<file path="src/rtl/alu_mul_seq_if.sv">
// Bus between the shift-add multiply sequencer, its requester and the shared ALU.
// The slave side is the sequencer; the master side is the requester plus the ALU.
interface alu_mul_seq_if;
  logic        start;
  logic [31:0] mcand;
  logic [31:0] mplier;
  logic        busy;
  logic        done;
  logic [31:0] prod_hi;
  logic [31:0] prod_lo;
  logic [31:0] alu_a;
  logic [31:0] alu_b;
  logic [2:0]  alu_op;
  logic [31:0] alu_res;

  modport master (
    output start, mcand, mplier, alu_res,
    input  busy, done, prod_hi, prod_lo, alu_a, alu_b, alu_op
  );

  modport slave (
    input  start, mcand, mplier, alu_res,
    output busy, done, prod_hi, prod_lo, alu_a, alu_b, alu_op
  );
endinterface

</file>
<file path="src/rtl/alu_mul_seq.sv">
// 32x32 unsigned shift-add multiplier that borrows the datapath's combinational ALU
// for every partial-sum addition; one iteration per cycle, 32 iterations per product.
module alu_mul_seq #(
  parameter logic [2:0] OP_ADD = 3'b000,
  parameter int         CNT_W  = 5
) (
  input  logic         clk,
  input  logic         rst,
  alu_mul_seq_if.slave bus
);

  typedef enum logic [1:0] {S_IDLE, S_RUN, S_DONE} state_t;

  localparam logic [CNT_W-1:0] CNT_LAST = {CNT_W{1'b1}};

  state_t           state_q, state_d;
  logic [CNT_W-1:0] cnt_q, cnt_d;
  logic [31:0]      hi_q, hi_d;
  logic [31:0]      lo_q, lo_d;
  logic [31:0]      mcand_q, mcand_d;
  logic [31:0]      alu_a;
  logic [31:0]      alu_b;
  logic             carry;

  always_ff @(posedge clk or posedge rst) begin
    if (rst) begin
      state_q <= S_IDLE;
      cnt_q   <= '0;
      hi_q    <= '0;
      lo_q    <= '0;
      mcand_q <= '0;
    end else begin
      state_q <= state_d;
      cnt_q   <= cnt_d;
      hi_q    <= hi_d;
      lo_q    <= lo_d;
      mcand_q <= mcand_d;
    end
  end

  // Carry-out of the 32-bit add, rebuilt from operand and result MSBs.
  assign carry = (alu_a[31] & alu_b[31]) | ((alu_a[31] | alu_b[31]) & ~bus.alu_res[31]);

  always_comb begin
    state_d = state_q;
    cnt_d   = cnt_q;
    hi_d    = hi_q;
    lo_d    = lo_q;
    mcand_d = mcand_q;
    case (state_q)
      S_IDLE, S_DONE: begin
        if (bus.start) begin
          mcand_d = bus.mcand;
          hi_d    = '0;
          lo_d    = bus.mplier;
          cnt_d   = '0;
          state_d = S_RUN;
        end else begin
          state_d = S_IDLE;
        end
      end
      S_RUN: begin
        // {carry, sum, lo} shifted right by one: multiplier bits retire out of lo.
        hi_d  = {carry, bus.alu_res[31:1]};
        lo_d  = {bus.alu_res[0], lo_q[31:1]};
        cnt_d = cnt_q + CNT_W'(1);
        if (cnt_q == CNT_LAST) begin
          state_d = S_DONE;
        end
      end
      default: state_d = S_IDLE;
    endcase
  end

  always_comb begin
    alu_a = '0;
    alu_b = '0;
    if (state_q == S_RUN) begin
      alu_a = hi_q;
      alu_b = lo_q[0] ? mcand_q : '0;
    end
  end

  assign bus.alu_a   = alu_a;
  assign bus.alu_b   = alu_b;
  assign bus.alu_op  = OP_ADD;
  assign bus.busy    = (state_q == S_RUN);
  assign bus.done    = (state_q == S_DONE);
  assign bus.prod_hi = hi_q;
  assign bus.prod_lo = lo_q;

endmodule

</file>
<file path="src/flat_wrapper.sv">
// flat-port wrapper written by rule: the top's interface ports become plain ports
module alu_mul_seq_flat 
#(
  parameter logic [2:0] OP_ADD = 3'b000,
  parameter int         CNT_W  = 5
)
  (clk, rst, bus_start, bus_mcand, bus_mplier, bus_alu_res, bus_busy, bus_done, bus_prod_hi, bus_prod_lo, bus_alu_a, bus_alu_b, bus_alu_op);
  alu_mul_seq_if bus_i ();
  input  logic clk;
  input  logic rst;
  input wire logic [$bits(bus_i.start)-1:0] bus_start;
  input wire logic [$bits(bus_i.mcand)-1:0] bus_mcand;
  input wire logic [$bits(bus_i.mplier)-1:0] bus_mplier;
  input wire logic [$bits(bus_i.alu_res)-1:0] bus_alu_res;
  output wire logic [$bits(bus_i.busy)-1:0] bus_busy;
  output wire logic [$bits(bus_i.done)-1:0] bus_done;
  output wire logic [$bits(bus_i.prod_hi)-1:0] bus_prod_hi;
  output wire logic [$bits(bus_i.prod_lo)-1:0] bus_prod_lo;
  output wire logic [$bits(bus_i.alu_a)-1:0] bus_alu_a;
  output wire logic [$bits(bus_i.alu_b)-1:0] bus_alu_b;
  output wire logic [$bits(bus_i.alu_op)-1:0] bus_alu_op;
  assign bus_i.start = bus_start;
  assign bus_i.mcand = bus_mcand;
  assign bus_i.mplier = bus_mplier;
  assign bus_i.alu_res = bus_alu_res;
  assign bus_busy = bus_i.busy;
  assign bus_done = bus_i.done;
  assign bus_prod_hi = bus_i.prod_hi;
  assign bus_prod_lo = bus_i.prod_lo;
  assign bus_alu_a = bus_i.alu_a;
  assign bus_alu_b = bus_i.alu_b;
  assign bus_alu_op = bus_i.alu_op;
  alu_mul_seq #(.OP_ADD(OP_ADD), .CNT_W(CNT_W)) u_core (.clk(clk), .rst(rst), .bus(bus_i));
endmodule
</file>
<file path="config.mk">
export PLATFORM = ihp-sg13g2
export DESIGN_NAME = alu_mul_seq_flat
export DESIGN_NICKNAME = d
export VERILOG_FILES = /design/src/rtl/alu_mul_seq_if.sv /design/src/rtl/alu_mul_seq.sv /design/src/flat_wrapper.sv
export SDC_FILE = /design/constraint.sdc
export NUM_CORES = 1
export LEC_CHECK = 0
export BUFFER_PORTS_ARGS = -buffer_cell sg13g2_buf_4
export CORE_MARGIN = 18
export CORE_UTILIZATION = 30
export CTS_BUF_LIST = sg13g2_buf_4 sg13g2_buf_8
export CTS_CLUSTER_DIAMETER = 60
export CTS_CLUSTER_SIZE = 7
export DETAILED_ROUTE_END_ITERATION = 12
export SKIP_CTS_REPAIR_TIMING = 1
export SLEW_MARGIN = 20
export SYNTH_ARGS = -nofsm -noshare
export SYNTH_HDL_FRONTEND = slang
export SYNTH_SLANG_ARGS = --single-unit
export TNS_END_PERCENT = 100
</file>
<file path="constraint.sdc">
create_clock -name clk -period 2.35 [get_ports clk]
set_input_delay 0.235 -clock clk [delete_from_list [all_inputs] [get_ports clk]]
set_output_delay 0.235 -clock clk [all_outputs]
set_load 0.05 [all_outputs]
</file>
==> results.sh, run 1 <==
export IMPL_path_cells="nand2b_2 > nor2_2 > buf_1 > buf_1 > and2_1 > buf_4"
export IMPL_dr_first_iter_drc_count=125
export IMPL_viasPerCell=5.37
export IMPL_finalHoldViolCount=0
export IMPL_outcome="finished with violations"
export IMPL_antenna_cells=0
export IMPL_vias=3703
export IMPL_fill_cells=1764
export IMPL_crit_fanout=8
export IMPL_crit_arrival_ns=1.38
export IMPL_start_util_pct=30.5
export IMPL_fmaxAchievable_mhz=619
export IMPL_leakage_nw=1150
export IMPL_utilization_pct=42.6
export IMPL_crit_buf_inv=3
export IMPL_crit_top_cell="buf_1"
export IMPL_die_x_um=208
export IMPL_ir_worst_vdd_uv=13000
export IMPL_fanout_violations=1
export IMPL_p_per_area_mw_per_mm2=729
export IMPL_skew_ns=0.00313
export IMPL_fp_row_count=45
export IMPL_clock_sinks=103
export IMPL_clockRootBuffer="buf_8"
export IMPL_crit_slowest_cell="dfrbpq_1"
export IMPL_ys_seq_area_share_pct=56.8
export IMPL_io_pins=232
export IMPL_grt_use_total_pct=6.50
export IMPL_cap_violations=0
export IMPL_routedWlPerCell_um=30.6
export IMPL_fp_coreArea_sq_mm=0.0291
export IMPL_critical_path_required_ns=2.12
export IMPL_cp_top_family="buffers and inverters"
export IMPL_synthCells=414
export IMPL_die_h_um=208
export IMPL_post_route_period_util_pct=68.7
export IMPL_cts_buffers=17
export IMPL_relSlewSlack_pct=89.8
export IMPL_grt_ovfl_total=0
export IMPL_ys_ff_latch=103
export IMPL_clk_latency_ns=0.23
export IMPL_final_nets=782
export IMPL_totalWireLength_um=21100
export IMPL_dp_hpwl_um=18000
export IMPL_rsz0062_at_grt="no"
export IMPL_nWellTaps=0
export IMPL_endpoint_kind="output pin"
export IMPL_ys_types=26
export IMPL_antenna_found_initial=0
export IMPL_multiInputGateArea_sq_mm=0.00307
export IMPL_port_buffers=228
export IMPL_seq_area_sq_mm=0.00505
export IMPL_cpPeakStageDelay_ns=0.22
export IMPL_yosysWarningCount=1
export IMPL_dr_pass1_iters=4
export IMPL_drc_errors=0
export IMPL_tritoncts="done"
export IMPL_path_clk_slew_ns=0.03
export IMPL_min_period_ns=1.62
export IMPL_gp_congestion=0.569
export IMPL_worst_hold_path_type="in2reg"
export IMPL_worstSetupPathType="reg2out"
export IMPL_grt_pass1_wl_um=31100
export IMPL_violations="fanout limit"
export IMPL_drive_gt1_share_pct=36.7
export IMPL_first_global_vias=4166
export IMPL_setup_viol=0
export IMPL_htree_levels=4
export IMPL_worst_slew_pin_transition_ns=0.255
export IMPL_tns_ns=0
export IMPL_area_growth_syn_to_layout_pct=40.0
export IMPL_postSynthAreaPerCell_sq_um=21.5
export IMPL_synth_area_sq_mm=0.00888
export IMPL_cts_max_path_buffers=2
export IMPL_ant_nets=0
export IMPL_drv_slew=0
export IMPL_cp_start_kind="flop"
export IMPL_grt_max_degree=17
export IMPL_die_area_sq_mm=0.0433
-- Yosys cell counts --
master | n | share of area, %
nor2b_1 | 2 | 0.20
o21ai_1 | 5 | 0.51
mux2_1 | 63 | 13
a21o_1 | 32 | 4.6
tielo | 1 | 0.082
buf_16 | 3 | 1.5
inv_1 | 23 | 1.4
nor2_1 | 18 | 1.5
a21oi_1 | 1 | 0.10
buf_2 | 8 | 0.82
dfrbpq_1 | 103 | 57
nor2b_2 | 1 | 0.14
nor3_1 | 2 | 0.20
inv_8 | 1 | 0.20
buf_4 | 7 | 1.1
xor2_1 | 2 | 0.33
a221oi_1 | 18 | 2.9
nand2b_1 | 2 | 0.20
and2_1 | 96 | 9.8
nand4_1 | 1 | 0.12
nand2b_2 | 1 | 0.16
nand2_1 | 2 | 0.16
nor2_2 | 2 | 0.25
buf_1 | 3 | 0.25
buf_8 | 12 | 3.2
nand3_1 | 5 | 0.51
-- flip-flops by register name, indices dropped and copies added (netlist names) --
name                flops
u_core.mcand_q         32
u_core.bus.prod_hi     32
u_core.bus.prod_lo     32
u_core.state_q          2
u_core.cnt_q            5
-- stage by stage --
stage	instance area, sq um	setup WS [ns]	cells	hold slack (ns)	power [mW]
2_1_floorplan	8900	0.135	416	0.282	6.74
3_3_place_gp	12000	0.958	664	0.293	8.13
3_5_place_dp	12000	0.896	664	0.302	8.19
4_1_cts	12400	0.666	690	0.161	9.17
5_1_grt	12400	0.545	690	0.166	9.48
6_report	12400	0.734	690	0.191	9.06
-- cells by family after synthesis --
group,Yosys count,share of synthesized area [%]
xor+xnor,2,0.327
other cells,1,0.0817
mux,63,12.9
compound gates,56,8.13
buf+inv,57,8.54
simple gates,132,13.2
flops,103,56.8
-- layer usage --
layer | up-vias | part of all wire [%] | track usage [%] | wire, um
Metal1 | 2004 | - | - | -
Metal2 | 1679 | 57 | 16.5 | 11900
Metal3 | 20 | 43 | 10.2 | 9030
Metal4 | 0 | 0.52 | 0 | 109
Metal5 | - | 0 | 0 | 0
-- cell type report --
class | count | area share (%)
Clock buffer | 17 | 3.23
Inverter | 24 | 1.15
Timing Repair Buffer | 281 | 29.8
Clock inverter | 9 | 0.394
Multi-Input combinational cell | 253 | 24.7
Tie cell | 3 | 0.175
Sequential cell | 103 | 40.6
-- cells in the final DEF, fill, tap and decap left out, types with 2 or more instances in the layout --
master      n
xor2_1      2
buf_8      17
buf_2       3
dfrbpq_1  103
inv_1      32
nand2b_1    2
buf_4     228
mux2_1     63
o21ai_1     5
a21o_1     32
a221oi_1   18
nand3_1     5
nand2_1     2
nor2b_1     2
nor3_1      2
buf_1      50
tielo       3
and2_1     96
nor2_1     18
nor2_2      2
-- worst register-to-register path: cells and delay by family, from the launching register on --
kind	cells	stage delay, ns
AND/OR/NAND/NOR	1	0.12
multiplexers	1	0.21
flip-flops	1	0.18
buffers and inverters	3	0.67
-- final timing paths --
check,from,endpoint,slack (ns),cells after the start
max,u_core.state_q[0],bus_alu_b[5],0.73,6
min,bus_mplier[4],u_core.bus.prod_lo[4],0.19,3
min reg2reg,u_core.mcand_q[29],u_core.mcand_q[29],0.32,1
max in group asynchronous,rst,u_core.mcand_q[24],1.35,5
min in group asynchronous,rst,u_core.mcand_q[9],0.40,2
max reg2reg,u_core.state_q[1],u_core.bus.prod_lo[21],1.05,5
-- power breakdown --
part,switching [mW],internal [mW]
clock,0.415,0.539
sequential,0.344,3.41
combinational,2.55,1.80
total,3.31,5.75
(Power assumes the default switching activity.)
==> run 2, diff against run 1 <==
ABC_AREA = 1   (was default)
clock period = 1.5 ns   (was 2.35 ns; I/O delays follow)
==> run 2 against run 1 <==
Effect of this change:
- first-iteration DRC count increased by 48%
- combinational power increased by 68%
- highest routed layer unchanged
- total power increased by 63%
- sequential power increased by 57%
- wire length increased by 6.2%
- via count increased by 12%
- clock power increased by 60%
- design area increased by 1.6%
- the flow still finishes with violations (fanout limit)
==> results.sh, run 2 <==
export IMPL_outcome="finished with violations"
export IMPL_violations="fanout limit"
export IMPL_htree_levels=4
export IMPL_setup_viol=0
export IMPL_crit_arrival_ns=1.22
export IMPL_synth_area_sq_mm=0.00877
export IMPL_fp_coreArea_sq_mm=0.0283
export IMPL_first_global_vias=4628
export IMPL_ir_worst_vdd_uv=17800
export IMPL_ys_types=23
export IMPL_drt_metal2_wl_um=11400
export IMPL_endpoint_kind="output pin"
export IMPL_start_util_pct=30.9
export IMPL_fanout_violations=1
export IMPL_gp_congestion=0.553
export IMPL_dr_pass1_iters=4
export IMPL_layout_common_cells="buf_4 (229), nor2_1 (113), dfrbpq_1 (103)"
export IMPL_die_h_um=207
export IMPL_dr_first_iter_drc_count=185
export IMPL_path_clk_slew_ns=0.03
export IMPL_tns_ns=0
export IMPL_ant_nets=0
export IMPL_cts_buffers=17
export IMPL_mostFrequentLayoutCell="buf_4"
export IMPL_grt_max_degree=17
export IMPL_dp_slack_ns=0.298
export IMPL_die_x_um=207
export IMPL_synth_ff_type="dfrbpq_1"
export IMPL_clock_sinks=103
export IMPL_leakage_nw=1080
export IMPL_post_route_period_util_pct=91.5
export IMPL_dp_hpwl_um=18500
export IMPL_ys_top_cells_by_area="dfrbpq_1 (58%), nor2_1 (9.4%), o21ai_1 (5.3%)"
export IMPL_die_area_sq_mm=0.0428
export IMPL_cap_violations=0
export IMPL_skew_ns=0.00301
export IMPL_nWellTaps=0
export IMPL_area_growth_syn_to_layout_pct=44.0
export IMPL_routedWlPerCell_um=27.5
export IMPL_grt_ovfl_total=0
export IMPL_antenna_found_initial=0
export IMPL_final_nets=905
export IMPL_crit_fanout=8
export IMPL_worst_slew_pin_transition_ns=0.246
export IMPL_ys_seq_area_share_pct=57.5
export IMPL_yosysMostFrequentCell="nor2_1"
export IMPL_finalHoldViolCount=0
export IMPL_critical_path_required_ns=1.35
export IMPL_top_layer="Metal4"
export IMPL_grt_use_total_pct=7.03
export IMPL_yosysTopAreaCell="dfrbpq_1"
export IMPL_clk_latency_ns=0.23
export IMPL_yosysTopAreaCellShare_pct=57.5
export IMPL_postSynthAreaPerCell_sq_um=16.8
export IMPL_antenna_cells=0
export IMPL_relSlewSlack_pct=90.2
export IMPL_io_pins=232
export IMPL_synthCells=523
export IMPL_worstSetupPathType="reg2out"
export IMPL_min_period_ns=1.37
export IMPL_drive_gt1_share_pct=34.3
export IMPL_totalWireLength_um=22400
export IMPL_drc_errors=0
export IMPL_worst_hold_path_type="in2reg"
export IMPL_cts_max_path_buffers=2
export IMPL_fp_row_count=44
export IMPL_wl_metal3_um=10800
export IMPL_viasPerCell=5.11
export IMPL_cp_start_kind="flop"
export IMPL_yosysWarningCount=1
export IMPL_fill_cells=1728
export IMPL_p_per_area_mw_per_mm2=1170
export IMPL_synthTopCellsByCount="nor2_1 (113), dfrbpq_1 (103), inv_1 (67)"
export IMPL_drv_slew=0
export IMPL_clockRootBuffer="buf_8"
export IMPL_tritoncts="done"
export IMPL_vias=4154
export IMPL_wl_metal4_um=200
export IMPL_fin_ws_ns=0.127
export IMPL_fmaxAchievable_mhz=729
export IMPL_port_buffers=228
export IMPL_ys_ff_latch=103
export IMPL_grt_pass1_wl_um=33200
run 2: per-layer routing:
| layer | vias to the layer above | global-route usage, % |
|---|---|---|
| Metal5 | - | 0 |
| Metal4 | 0 | 0.0830 |
| Metal3 | 32 | 12.3 |
| Metal2 | 1835 | 16.1 |
| Metal1 | 2287 | - |
run 2: worst paths after layout:
path                                    startpoint                     end  slack (ns)  cells past startpoint
worst max-delay path             u_core.state_q[0]           bus_alu_b[21]        0.13                      6
worst min-delay path                bus_alu_res[3]   u_core.bus.prod_hi[2]        0.08                      3
worst max register to register   u_core.state_q[0]      u_core.mcand_q[16]        0.32                      5
worst min register to register  u_core.mcand_q[25]      u_core.mcand_q[25]        0.29                      2
max in group asynchronous                      rst      u_core.mcand_q[13]        0.82                      4
min in group asynchronous                      rst  u_core.bus.prod_lo[22]        0.32                      3
run 2: logic make-up (layout without fill, tap and decap cells):
kind of cell / Yosys count / count (layout) / synth area share [%]
and+or+nand+nor: 214 / 214 / 20.1
buffers and inverters: 104 / 392 / 9.56
DFF: 103 / 103 / 57.5
AOI/OAI and AO/OA: 83 / 83 / 9.01
muxes: 18 / 18 / 3.72
other: 1 / 3 / 0.0828
run 2: worst max-delay path: stages, from the launching register on:
cell and delay, ns:
dfrbpq_1 0.23, inv_4 0.04, nor2_2 0.15, nand2_2 0.16, buf_1 0.17, nor2_1 0.09
buf_4 0.15
run 2: where the power goes:
| part | internal (mW) | switching (mW) |
|---|---|---|
| combinational | 2.65 | 4.65 |
| sequential | 5.43 | 0.478 |
| clock | 0.845 | 0.686 |
| total | 8.93 | 5.82 |
run 2: layout make-up:
type | count | area [sq um] | share of cell area, %
clock buffers | 17 | 401 | 3.18
clock inverters | 9 | 49.0 | 0.388
inverters | 69 | 396 | 3.13
multi-input cells | 315 | 2880 | 22.8
flip-flops and latches | 103 | 5050 | 40.0
tie cells | 3 | 21.8 | 0.172
repair buffers | 297 | 3830 | 30.4
run 2: per-stage QoR:
stage	cell area [sq um]	std cells	hold WS [ns]	power, mW	util [%]
floorplan	8790	525	0.249	10.5	-
global placement	12100	783	0.283	13.3	42.8
detailed placement	12100	783	0.284	13.3	42.8
CTS	12600	809	0.0602	14.9	44.4
global route	12600	813	0.0502	15.5	44.6
finish	12600	813	0.0803	14.7	44.6
==> run 3, diff against run 2 <==
CORE_ASPECT_RATIO = 0.5   (was default)
SLEW_MARGIN = 40   (was 20)
==> run 3 against run 2 <==
Effect of this change:
- the run still ends with fanout limit unresolved
- non-clock buffer count down 3
- sequential power is essentially flat
- critical path type unchanged
- combinational power is 1% higher
- wire length rose by 2.7%
- flip-flop and latch count unchanged
- clock skew is 0.0011 ns higher
- maximum frequency increased by 1.9%
==> results.sh, run 3 (synthesis gave the netlist of run 2 again) <==
export IMPL_gp_congestion=0.459
export IMPL_die_x_um=278
export IMPL_switching_share_pct=39.6
export IMPL_final_nets=902
export IMPL_fp_coreArea_sq_mm=0.0283
export IMPL_relSlewSlack_pct=90.4
export IMPL_fp_row_count=31
export IMPL_skew_ns=0.00413
export IMPL_grt_use_total_pct=6.89
export IMPL_area_growth_syn_to_layout_pct=43.9
export IMPL_htree_levels=4
export IMPL_start_util_pct=31.0
export IMPL_power_frac_clock_pct=10.2
export IMPL_combPwrFrac_pct=49.9
export IMPL_worst_hold_path_type="in2reg"
export IMPL_cts_max_path_buffers=2
export IMPL_drive_gt1_share_pct=34.3
export IMPL_first_global_vias=4502
export IMPL_grt_max_degree=17
export IMPL_grt_ovfl_total=0
export IMPL_routedWlPerCell_um=28.4
export IMPL_die_h_um=157
export IMPL_clk_latency_ns=0.23
export IMPL_violations="fanout limit"
export IMPL_drc_errors=0
export IMPL_endpoint_kind="output pin"
export IMPL_setup_viol=0
export IMPL_dp_hpwl_um=19600
export IMPL_ir_worst_vdd_uv=8560
export IMPL_rsz0062_at_grt="no"
export IMPL_drv_slew=0
export IMPL_min_period_ns=1.35
export IMPL_leakage_nw=1080
export IMPL_crit_arrival_ns=1.20
export IMPL_ant_nets=0
export IMPL_power_internal_mw=8.95
export IMPL_dr_pass1_iters=4
export IMPL_critical_path_required_ns=1.35
export IMPL_antenna_cells=0
export IMPL_mostFrequentLayoutCell="buf_4"
export IMPL_vias=4307
export IMPL_worst_slew_pin_transition_ns=0.241
export IMPL_totalWireLength_um=23000
export IMPL_dr_first_iter_drc_count=174
export IMPL_worstSetupPathType="reg2out"
export IMPL_grt_pass1_wl_um=33900
export IMPL_viasPerCell=5.32
export IMPL_tritoncts="done"
export IMPL_clock_sinks=103
export IMPL_cap_violations=0
export IMPL_hold_slack_ns=0.0825
export IMPL_outcome="finished with violations"
export IMPL_p_seq_share_pct=39.8
export IMPL_port_buffers=228
export IMPL_clockRootBuffer="buf_8"
export IMPL_tns_ns=0
export IMPL_fanout_violations=1
export IMPL_crit_fanout=8
export IMPL_die_area_sq_mm=0.0436
export IMPL_nWellTaps=0
export IMPL_cts_buffers=17
export IMPL_antenna_found_initial=0
export IMPL_io_pins=232
export IMPL_power_switching_mw=5.88
export IMPL_post_route_period_util_pct=89.8
export IMPL_fmaxAchievable_mhz=742
export IMPL_finalHoldViolCount=0
export IMPL_p_per_area_mw_per_mm2=1170
export IMPL_path_clk_slew_ns=0.03
export IMPL_layout_common_cells="buf_4 (230), nor2_1 (113), dfrbpq_1 (103)"
export IMPL_cp_start_kind="flop"
run 3: power groups by stage:
stage / logic [mW] / registers [mW] / clock network, mW
after detailed placement: 7.44 / 5.94 / 0
after floorplan: 3.46 / 7.08 / 0
after global routing: 7.87 / 6.01 / 1.66
after global placement: 7.39 / 5.93 / 0
final: 7.40 / 5.91 / 1.52
after CTS: 7.46 / 5.92 / 1.56
run 3: path summary, 6_finish.rpt:
kind | slack [ns] | cells past startpoint | end | startpoint
max in group asynchronous | 0.85 | 4 | u_core.bus.prod_hi[9] | rst
hold reg to reg | 0.29 | 2 | u_core.mcand_q[30] | u_core.mcand_q[30]
hold / removal | 0.08 | 3 | u_core.bus.prod_hi[26] | bus_alu_res[27]
min in group asynchronous | 0.30 | 3 | u_core.mcand_q[19] | rst
setup reg to reg | 0.30 | 7 | u_core.bus.prod_hi[20] | u_core.state_q[0]
setup / recovery | 0.15 | 8 | bus_alu_b[17] | u_core.state_q[0]
run 3: final cells by class:
cell class / count / area, sq um
fillers: 1705 / 15700
flip-flops and latches: 103 / 5050
repair buffers: 294 / 3830
multi-input cells: 315 / 2880
clock buffers: 17 / 401
inverters: 69 / 396
clock inverters: 9 / 49.0
tie cells: 3 / 21.8
run 3: critical path: stages (launching register included):
cell and delay (ns):
dfrbpq_1 0.22, inv_4 0.04, nor2_2 0.11, nand2_2 0.08
buf_8 0.09, buf_4 0.09, buf_2 0.11, nor2_1 0.08
buf_4 0.14
run 3: metrics by stage:
step,cells,cell area [sq um],utilization [%],setup slack (ns),power (mW)
floorplan,525,8790,-,0.241,10.5
global route,810,12600,44.6,0.0419,15.5
CTS,808,12600,44.5,0.0123,14.9
global placement,782,12100,42.9,0.324,13.3
detailed placement,782,12100,42.9,0.268,13.4
finish,810,12600,44.6,0.153,14.8
run 3: routing by layer:
metal	track usage [%]	wire length, um	vias up
Metal5	0	0	-
Metal1	-	-	2286
Metal3	8.63	7640	66
Metal4	0.144	605	0
Metal2	20.3	14700	1955
